File: config.mk
export PLATFORM = asap7
export DESIGN_NAME = stdcore_fifo_arbiter
export DESIGN_NICKNAME = d
export VERILOG_FILES = /design/src/rtl/stdcore_fifo_arbiter.sv
export SDC_FILE = /design/constraint.sdc
export NUM_CORES = 1
export LEC_CHECK = 0
export ABC_AREA = 1
export BUFFER_PORTS_ARGS = -buffer_cell BUFx2_ASAP7_75t_R
export CAP_MARGIN = 20
export CELL_PAD_IN_SITES_DETAIL_PLACEMENT = 2
export CELL_PAD_IN_SITES_GLOBAL_PLACEMENT = 2
export CORE_ASPECT_RATIO = 0.8
export CORE_UTILIZATION = 31
export CORNER = TC
export DETAILED_ROUTE_END_ITERATION = 12
export GPL_TIMING_DRIVEN = 0
export PLACE_DENSITY_LB_ADDON = 0.1
export SLEW_MARGIN = 10
export SYNTH_ARGS = -nofsm -noshare
export SYNTH_HDL_FRONTEND = slang
export SYNTH_SLANG_ARGS = --single-unit
File: constraint.sdc
# times in ps, capacitances in fF
create_clock -name clk -period 330 [get_ports clk]
set_clock_uncertainty 20 [all_clocks]
set_input_delay 33 -clock clk [delete_from_list [all_inputs] [get_ports clk]]
set_output_delay 33 -clock clk [all_outputs]
set_load 2 [all_outputs]
File: src/rtl/stdcore_fifo_arbiter.sv
// stdcore_fifo_arbiter: round-robin, packet-locking N:1 ready/valid merge with registered output.
// Optional build macro STDCORE_FIFOARB_PRIO0_EN lets requester 0 pre-empt the rotation in IDLE.
module stdcore_fifo_arbiter #(
    parameter  int N    = 2,
    parameter  int DW   = 8,
    parameter  int LOCK = 1,
    localparam int IW   = (N > 1) ? $clog2(N) : 1
) (
    input  logic            clk,
    input  logic            arst_n,
    input  logic [N*DW-1:0] p,
    input  logic [N-1:0]    p_last,
    input  logic [N-1:0]    p_val,
    output logic [N-1:0]    p_rdy,
    output logic [DW-1:0]   c,
    output logic            c_last,
    output logic [IW-1:0]   c_id,
    output logic            c_val,
    input  logic            c_rdy
);

    typedef enum logic {
        IDLE = 1'b0,
        BUSY = 1'b1
    } state_t;

    state_t        state_q, state_d;
    logic [IW-1:0] gnt_q, gnt_d;
    logic [IW-1:0] ptr_q, ptr_d;
    logic [DW-1:0] c_q, c_d;
    logic          c_last_q, c_last_d;
    logic [IW-1:0] c_id_q, c_id_d;
    logic          c_val_q, c_val_d;
`ifdef STDCORE_FIFOARB_PRIO0_EN
    logic          ovr_q, ovr_d;
`endif

    logic          slot_free_s;
    logic          accept_s;
    logic          release_s;
    logic [N-1:0]  p_rdy_s;
    logic [IW:0]   pick_s;
    logic [DW-1:0] beat_dat_s;
    logic          beat_last_s;
    logic          beat_val_s;
    logic [IW-1:0] ptr_next_s;

    // Returns {found, index} of the first set request at or after start, wrapping N-1 -> 0.
    function automatic logic [IW:0] rr_pick(input logic [N-1:0] req, input logic [IW-1:0] start);
        logic [IW:0] res;
        int          idx;
        res = '0;
        for (int i = N - 1; i >= 0; i--) begin
            idx = int'(start) + i;
            idx = (idx >= N) ? (idx - N) : idx;
            res = req[idx] ? {1'b1, IW'(idx)} : res;
        end
        return res;
    endfunction

    // Granted requester's beat, handshake and release decode
    always_comb begin
        beat_dat_s  = p[int'(gnt_q) * DW +: DW];
        beat_last_s = p_last[gnt_q];
        beat_val_s  = p_val[gnt_q];
        slot_free_s = !c_val_q || c_rdy;
        p_rdy_s     = '0;
        if (state_q == BUSY) begin
            p_rdy_s[gnt_q] = slot_free_s;
        end else begin
            p_rdy_s = '0;
        end
        accept_s   = (state_q == BUSY) && beat_val_s && slot_free_s;
        release_s  = accept_s && (beat_last_s || (LOCK == 0));
        ptr_next_s = (gnt_q == IW'(N - 1)) ? '0 : (gnt_q + IW'(1));
        pick_s     = rr_pick(p_val, ptr_q);
    end

    // Grant FSM: search in IDLE, hold the grant in BUSY until release
    always_comb begin
        state_d = state_q;
        gnt_d   = gnt_q;
        ptr_d   = ptr_q;
`ifdef STDCORE_FIFOARB_PRIO0_EN
        ovr_d   = ovr_q;
`endif
        case (state_q)
            IDLE: begin
`ifdef STDCORE_FIFOARB_PRIO0_EN
                // An override win leaves ptr alone so the 1..N-1 rotation is not disturbed.
                if (p_val[0]) begin
                    state_d = BUSY;
                    gnt_d   = '0;
                    ovr_d   = (ptr_q != '0);
                end else if (pick_s[IW]) begin
                    state_d = BUSY;
                    gnt_d   = pick_s[IW-1:0];
                    ovr_d   = 1'b0;
                end else begin
                    state_d = IDLE;
                end
`else
                if (pick_s[IW]) begin
                    state_d = BUSY;
                    gnt_d   = pick_s[IW-1:0];
                end else begin
                    state_d = IDLE;
                end
`endif
            end
            BUSY: begin
                if (release_s) begin
                    state_d = IDLE;
`ifdef STDCORE_FIFOARB_PRIO0_EN
                    ptr_d   = ovr_q ? ptr_q : ptr_next_s;
                    ovr_d   = 1'b0;
`else
                    ptr_d   = ptr_next_s;
`endif
                end else begin
                    state_d = BUSY;
                end
            end
            default: begin
                state_d = IDLE;
                gnt_d   = '0;
                ptr_d   = '0;
            end
        endcase
    end

    // Output register: load on accept, drop valid once consumed, otherwise hold
    always_comb begin
        c_d      = c_q;
        c_last_d = c_last_q;
        c_id_d   = c_id_q;
        c_val_d  = c_val_q;
        if (accept_s) begin
            c_d      = beat_dat_s;
            c_last_d = beat_last_s;
            c_id_d   = gnt_q;
            c_val_d  = 1'b1;
        end else if (c_rdy) begin
            c_val_d  = 1'b0;
        end else begin
            c_val_d  = c_val_q;
        end
    end

    // State and output flops
    always_ff @(posedge clk or negedge arst_n) begin
        if (!arst_n) begin
            state_q  <= IDLE;
            gnt_q    <= '0;
            ptr_q    <= '0;
            c_q      <= '0;
            c_last_q <= 1'b0;
            c_id_q   <= '0;
            c_val_q  <= 1'b0;
`ifdef STDCORE_FIFOARB_PRIO0_EN
            ovr_q    <= 1'b0;
`endif
        end else begin
            state_q  <= state_d;
            gnt_q    <= gnt_d;
            ptr_q    <= ptr_d;
            c_q      <= c_d;
            c_last_q <= c_last_d;
            c_id_q   <= c_id_d;
            c_val_q  <= c_val_d;
`ifdef STDCORE_FIFOARB_PRIO0_EN
            ovr_q    <= ovr_d;
`endif
        end
    end

    assign p_rdy  = p_rdy_s;
    assign c      = c_q;
    assign c_last = c_last_q;
    assign c_id   = c_id_q;
    assign c_val  = c_val_q;

endmodule

; Yosys cells after proc, flatten, opt, wreduce, memory -nomap -nowiden
; Cells that the tools add are included.
[word_totals]
register_bits = 14
inputBits = 23
wordCells = 52
[op_classes]
n_addsub = 4
n_lt_le_gt_ge = 6
n_shift = 1
mux = 23
bitwise = 2
reduce_logical = 9
[op_table]
columns = cell, count
row1 = $lt 32x3->1 const B, 2
row2 = $mux 32, 2
row3 = $mux 1, 16
row4 = $shiftx 16x5->8, 1
row5 = $mux 2, 3
row6 = $logic_and 1x1->1, 4
row7 = $reduce_and 2->1, 2
row8 = $sub 1x2->3 const B, 1
row9 = $sub 2x2->3 const B, 1
row10 = $add 1x1->2 const B, 1
row11 = $and 2x2->2, 1
row12 = $ge 1x2->1 const B, 1
row13 = $ge 2x2->1 const B, 1
row14 = $lt 1x2->1 const B, 1
row15 = $pmux 1 s2, 1
row16 = $reduce_bool 2->1, 1
row17 = $add 1x1->1 const B, 1
row18 = $demux 1 s1, 1
row19 = $ge 1x1->1 const B, 1
row20 = $logic_not 1->1, 1
row21 = $logic_or 1x1->1, 1
row22 = $not 1->1, 1

; Depth between registers and ports, before layout
; Gate-level depths: netlist of the first run.
[depth]
ltp_word = 10
ltp_mapped = 6
ltp_nobuf = 6

; Least setup slack after synthesis of the first run
; No wires, ideal clock.
[synth_path]
kind = reg2reg
startpoint = reg gnt_q
endpoint = reg c_last_q, in the netlist c_last
setup_time_ps = 24.9
arrival_time_ps = 194.6
required_ps = 285.1
path_slack_ps = 90.5
stages_incl_launch_ff = 7
n_path_buf = 1
cell_sequence = DFFASRHQNx1 > NAND2x1 > INVx1 > OAI21x1 > BUFx12f > NAND2x2 > OAI21x1
[synth_between]
elab_chain_len = 4
word_cells_on_any_way = 6
classes_between = mux: 4 / reduce/logical: 2
[synth_lines]
columns = element, line
row1 = start: declaration, 28  ; logic [IW-1:0] gnt_q, gnt_d;
row2 = start signal: assignment, 165  ; gnt_q <= gnt_d;
row3 = $mux 1 (implied by the code) (2 in series), 65  ; beat_val_s = p_val[gnt_q];
row4 = $logic_and 1x1->1 (2 in series), 73  ; accept_s = (state_q == BUSY) && beat_val_s && slot_free_s;
row5 = end signal: assignment, 168  ; c_last_q <= c_last_d;
row6 = end: declaration, 31  ; logic c_last_q, c_last_d;
; Parallel ways exist; a longest one is shown, timed or not. The select of a mux whose other input is x is not followed.
; A chain may end at the register's enable or synchronous reset.

; Worst setup path in the final report of the first run
[layout_path]
startpoint = reg gnt_q
endpoint = out p_rdy[1]
[layout_between]
elab_chain_len = 6
word_cells_on_any_way = 7
classes_between = order compare: 2 / mux: 3 / bitwise: 1 / reduce/logical: 1
[layout_lines]
columns = element, line
row1 = $lt 1x2->1 (implied by the code) or $ge 1x1->1 (tied branches), 69  ; p_rdy_s[gnt_q] = slot_free_s;
row2 = $logic_and 1x1->1 (implied by the code), 69
row3 = $mux 1 (implied by the code), 69
row4 = $demux 1 s1 *, 69
row5 = $and 2x2->2 (no line) *, -
row6 = $mux 2 *, 68  ; if (state_q == BUSY) begin
row7 = end: declaration, 14  ; output logic [N-1:0] p_rdy,
; Mark *: on every way between the ends. The rest lies on a longest branch, timed or not.

==> results of run 1 <==
## worst paths after layout
| kind | to | slack (ps) | cells after the start |
|---|---|---|---|
| setup reg to reg | c[0] | 72 | 6 |
| hold reg to reg | c_val | 44 | 1 |
| min in group clk | c_last | 4 | 3 |
| hold / removal | c[1] | 2 | 3 |
| max in group asynchronous | c[6] | 267 | 3 |
| setup / recovery | p_rdy[1] | 29 | 4 |
## power groups by stage
stage | logic, W | registers [W] | clock network [W]
3_3_place_gp | 0.000206 | 0.0000961 | 0
6_report | 0.000209 | 0.0000948 | 0.0000247
3_5_place_dp | 0.000209 | 0.0000966 | 0
4_1_cts | 0.000212 | 0.0000950 | 0.0000256
2_1_floorplan | 0.000163 | 0.0000948 | 0
5_1_grt | 0.000220 | 0.0000959 | 0.0000267
## flip-flops by register name, summed over array words and instances (netlist names)
name     count
c            8
c_id         1
c_last       1
c_val        1
gnt_q        1
ptr_q        1
state_q      1
## layout make-up
| class | instances | area [µm²] |
|---|---|---|
| Timing Repair Buffer | 47 | 3.43 |
| Tie cell | 14 | 0.612 |
| Clock buffer | 3 | 0.219 |
| Tap cell | 40 | 1.17 |
| Fill cell | 281 | 20.4 |
| Sequential cell | 14 | 5.31 |
| Inverter | 20 | 0.904 |
| Buffer | 4 | 0.554 |
| Multi-Input combinational cell | 53 | 5.89 |
## metal layers
| metal | routed length, µm | part of all wire [%] |
|---|---|---|
| M4 | 29 | 9.9 |
| M5 | 14 | 4.8 |
| M3 | 142 | 49 |
| M7 | 0 | 0 |
| M2 | 105 | 36 |
| M6 | 0 | 0 |
## repair_timing
item | 4_1_cts | 5_1_grt
resized for setup | 0 | 0
hold buffers | 12 | 0
endpoints found under the hold margin | 23 | 0
endpoints found under the setup margin | 0 | 0
## critical path, cell delays in order, from the launching register on
cell and delay, ps:
DFFASRHQNx1 82, INVx1 26, BUFx2 47, AND2x2 28
BUFx2 21
## metrics by stage
step / setup slack (ps) / hold slack (ps)
2_1_floorplan: 90.5 / -8.16
3_3_place_gp: 74.8 / 22.1
3_5_place_dp: 72.2 / 22.3
4_1_cts: 27.7 / 2.54
5_1_grt: 21.8 / 2.35
6_report: 28.8 / 1.72
## cell families (layout without fill, tap and decap cells)
kind of cell	Yosys count	after routing	share of synthesized area, %
other	1	14	0.344
AO/OA/AOI/OAI	27	27	24.3
flip-flops	14	14	41.8
AND/OR/NAND/NOR	26	26	22.0
buffers and inverters	24	74	11.5
## layout by cell type (no fill, tap or decap)
| master | synthesis | final |
|---|---|---|
| NAND2x2 | 9 | 9 |
| BUFx12f | 1 | 1 |
| NAND2x1 | 6 | 6 |
| DFFASRHQNx1 | 14 | 14 |
| OA211x2 | 1 | 1 |
| AO21x1 | 2 | 2 |
| BUFx2 | 2 | 52 |
| INVx3 | 1 | 1 |
| TIEHIx1 | 1 | 14 |
| AOI21x1 | 10 | 10 |
| INVx1 | 19 | 19 |
| BUFx6f | 1 | 1 |
| AND2x2 | 10 | 10 |
| OAI21x1 | 14 | 14 |
| NOR2x1 | 1 | 1 |
==> impl_metrics.csv, run 1 <==
group,metric,value,unit
finish,diodes,0,
floorplan,fp.dieW,9.16,µm
finish,fin_area,18.1,µm²
finish,final_cells,195,
yosys,synthFlopType,"DFFASRHQNx1",
sta,slew_viol_final,0,
yosys,ys_seq_elements,14,
yosys,syn_avg_cell_area,0.138,µm²
placement,numPortBuffers,35,
pwr,switchingPower,0.000151,W
yosys,ys_seq_area_share,41.8,%
run_status,outcome,"completed",
drt,vias,992,
yosys,synth_top_cells_by_count,"19 x INVx1, 14 x DFFASRHQNx1, 14 x OAI21x1, 10 x AND2x2, 10 x AOI21x1",
sta,grt_setup_unrepaired,"false",
placement,placed_area,17.0,µm²
drt,dr.pass1.iters,2,
floorplan,boundaryPins,36,
cts,postCtsSetupRepairBufs,0,
sta,fin_crit_sh,91.3,%
floorplan,num_rows,20,
yosys,synth.most_common_cell,"INVx1",
sta,final-setup-viol-count,0,
sta,tightestPinTransition,82.0,ps
cts,cts_tree,"built",
worst_setup_path,crit_path_start_kind,"flip-flop",
global_route,grt_util_m2,10.0,%
global_route,grt_use_m3,12.0,%
pwr,power_switching_share,46.1,%
worst_setup_path,cp.required,277,ps
finish,area.growth.synth_to_final,42.4,%
floorplan,dieArea,70.7,µm²
global_route,globalRoute.totalOverflow,0,
pwr,peakVddDrop,3.44,mV
global_route,grt_use_total,5.47,%
finish,layout-drive-gt1-share,48.4,%
worst_setup_path,r2r_start,"gnt_q",
cts,numCtsBuffers,3,
cts,cts-htree-levels,1,
pwr,p_clk_share,7.5,%
yosys,ys_warn_count,1,
placement,dp.cells,180,
pwr,internal-power,0.000177,W
finish,nets,180,
global_route,grt_max_degree,15,
placement,place_congestion,0.472,
cts,cts_buffer_depth,2,
floorplan,design.core.area,38.5,µm²
sta,min_period,301,ps
yosys,yosysTopAreaCellShare,41.8,%
sta,slew_headroom,74.4,%
pwr,power.density,18100,mW/mm²
drt,ant_nets,0,
cts,path_clk_slew,25,ps
sta,finalSetupTns,0,ps
cts,cts_num_sinks,14,
cts,cts_root_buffer,"BUFx2",
min_path,hold_class,"input port to async pin",
drt,routedWlPerCell,1.50,µm
flow_run,maxCapViolations,0,
drt,drt_iter0_drc,8,
global_route,grt_use_m4,3.51,%
pwr,power,0.000328,W
floorplan,start_util,33.0,%
cts,insertion_delay,42,ps
worst_setup_path,cp.arrival,248,ps
sta,fmax,3.32,GHz
worst_setup_path,end_kind,"output port",
yosys,async_reset_ff_share,100,%
placement,dp_hpwl,229,µm
worst_setup_path,cp-startpoint,"gnt_q",
pwr,p_leak,12.0,nW
worst_setup_path,crit_fanout,10,
finish,final_util,47.0,%
global_route,grt_pass1_vias,1083,
yosys,yosys-top-cells-area,"DFFASRHQNx1 42%, OAI21x1 13%, NAND2x2 10%",
floorplan,die_h,7.72,µm
drt,drc,0,
yosys,synth_area_leader_cell,"DFFASRHQNx1",
yosys,yosysUniqueCellTypes,15,
global_route,grt_pass1_wl,486,µm
pwr,p_comb_share,63.6,%
drt,routed_wirelength,292,µm
pwr,seqPwrFrac,28.9,%
yosys,synthCells,92,
worst_setup_path,worstSetupPathType,"flip-flop to output port",
sta,hold_violations,0,
global_route,top_usage_layer,"M3",
yosys,synth_area,12.7,µm²
drt,via_per_inst,5.09,
No activity file was read; power rests on OpenSTA's default activity.
==> run 2: changes to the inputs <==
- REMOVE_ABC_BUFFERS: unset -> 1
==> run 2 against run 1 <==
The run now ends with hold timing unresolved. Sequential power shrank 2%. Highest routed layer unchanged. Fmax up 12%. Clock power increased by 45%. Final cell count grew 2.1%. Via count is 0.30% lower. Worst setup slack improved by 32 ps. Hold slack worse by 2.2 ps. Total power grew 3.9%. Cell area grew 2.2%.
==> impl_metrics.csv, run 2 (synthesized netlist as in run 1, its figures left out) <==
group,metric,value,unit
cts,insertion_delay,43,ps
worst_setup_path,end_kind,"output port",
drt,vias,989,
sta,slew_headroom,78.6,%
worst_setup_path,crit_top_cell,"BUFx3",
finish,area.growth.synth_to_final,45.5,%
min_path,hold_class,"input port to async pin",
worst_setup_path,slowest_delay,69,ps
drt,routedWlPerCell,1.49,µm
pwr,power.density,18500,mW/mm²
cts,numCtsBuffers,3,
pwr,peakVddDrop,3.32,mV
finish,final_cell_mix,"52 x BUFx2, 18 x INVx1, 14 x OAI21x1, 14 x DFFASRHQNx1, 14 x TIEHIx1",
pwr,switchingPower,0.000152,W
placement,placed_area,16.9,µm²
global_route,grt_pass1_wl,503,µm
drt,ant_nets,0,
finish,final_common_cell,"BUFx2",
placement,place_congestion,0.464,
worst_setup_path,worstSetupPathType,"flip-flop to output port",
cts,cts_root_buffer,"BUFx2",
pwr,power_switching_share,44.7,%
floorplan,die_h,7.72,µm
pwr,seqPwrFrac,27.3,%
finish,final_util,48.0,%
drt,routed_wirelength,296,µm
sta,slew_viol_final,0,
finish,fin_area,18.5,µm²
cts,cts_tree,"built",
sta,fin_crit_sh,81.7,%
drt,dr_wl_m4,19,µm
pwr,p_clk_share,10.5,%
drt,dr.pass1.iters,2,
sta,final-setup-viol-count,0,
floorplan,start_util,33.0,%
flow_run,maxCapViolations,0,
global_route,grt_max_degree,15,
drt,drc,0,
drt,m3_wirelength,154,µm
floorplan,num_rows,20,
sta,hold_violations,1,
run_status,violations,"hold timing",
sta,tightestPinTransition,68.6,ps
sta,holdWs,-0.448,ps
floorplan,fp.dieW,9.16,µm
drt,via_per_inst,4.97,
sta,min_period,270,ps
drt,highest_layer,"M5",
worst_setup_path,cp.arrival,217,ps
worst_setup_path,crit_chain,"BUFx3 > BUFx3 > AND2x2 > BUFx2",
global_route,grt_use_total,5.63,%
finish,nFillCells,301,
floorplan,dieArea,70.7,µm²
floorplan,boundaryPins,36,
floorplan,design.core.area,38.5,µm²
global_route,grt_pass1_vias,1116,
worst_setup_path,critical-path-slowest-cell,"DFFASRHQNx1",
worst_setup_path,crit_path_start_kind,"flip-flop",
drt,drt_iter0_drc,12,
finish,largest_register_ffs,8,
cts,cts_num_sinks,14,
finish,layout-drive-gt1-share,50.3,%
run_status,outcome,"complete, but fails checks",
drt,wl_m2,105,µm
placement,dp_hpwl,226,µm
cts,cts-htree-levels,1,
sta,fmax,3.71,GHz
finish,diodes,0,
placement,numPortBuffers,35,
cts,path_clk_slew,25,ps
finish,nets,183,
global_route,globalRoute.totalOverflow,0,
worst_setup_path,cp.required,277,ps
cts,cts_buffer_depth,2,
pwr,p_comb_share,62.2,%
sta,grt_setup_unrepaired,"false",
pwr,internal-power,0.000189,W
worst_setup_path,crit_fanout,11,
pwr,p_leak,12.4,nW
-- run 2: power groups by stage --
stage / Sequential, W / Combinational [W] / Clock [W]
final: 0.0000930 / 0.000212 / 0.0000358
after global routing: 0.0000941 / 0.000224 / 0.0000386
after CTS: 0.0000932 / 0.000215 / 0.0000367
after detailed placement: 0.000102 / 0.000200 / 0
after global placement: 0.000101 / 0.000188 / 0
after floorplan: 0.0000980 / 0.000148 / 0
-- run 2: worst paths after layout --
check | slack [ps] | startpoint | end | depth (start not counted)
setup / recovery | 60 | gnt_q | p_rdy[0] | 4
hold / removal | -0.4 | arst_n | ptr_q | 3
setup reg to reg | 63 | gnt_q | ptr_q | 8
hold reg to reg | 43 | c_val | c_val | 1
max in group asynchronous | 269 | arst_n | gnt_q | 3
min in group clk | 3 | p[2] | c[2] | 4
-- run 2: metrics by stage --
step                hold slack, ps  power, W  std cells  worst slack [ps]  TNS [ps]
floorplan                    -8.16  0.000246        101             -36.8      -272
global placement              21.4  0.000290        176             -73.3      -745
detailed placement            21.4  0.000301        179              9.02         0
CTS                          0.152  0.000345        198              58.4         0
global route                 0.502  0.000357        199              50.5         0
finish                      -0.448  0.000341        199              60.3         0
-- run 2: repair_timing --
action	in CTS	in global routing
setup buffers	2	0
hold endpoints to repair	24	1
endpoints found under the setup margin	1	0
gates resized for setup	1	0
hold buffers	13	1
-- run 2: routing by layer --
layer	global-route usage, %	vias up
M1	-	398
M2	10.4	529
M3	12.5	41
M4	2.43	21
M5	2.12	0
M6	0	0
M7	0	-
-- run 2: area by class of cell --
cell class / count / area (µm²) / share of cell area (%)
Tie cell: 14 / 0.612 / 3.31
Timing Repair Buffer: 54 / 4.18 / 22.7
Multi-Input combinational cell: 53 / 5.89 / 31.9
Sequential cell: 14 / 5.31 / 28.7
Clock buffer: 4 / 0.394 / 2.13
Tap cell: 40 / 1.17 / 6.31
Inverter: 20 / 0.919 / 4.97
-- run 2: worst max-delay path, delay by kind of cell (launching register included) --
family                 cells  cell delay [ps]
buffers and inverters      3               78
DFF                        1               69
and+or+nand+nor            1               26
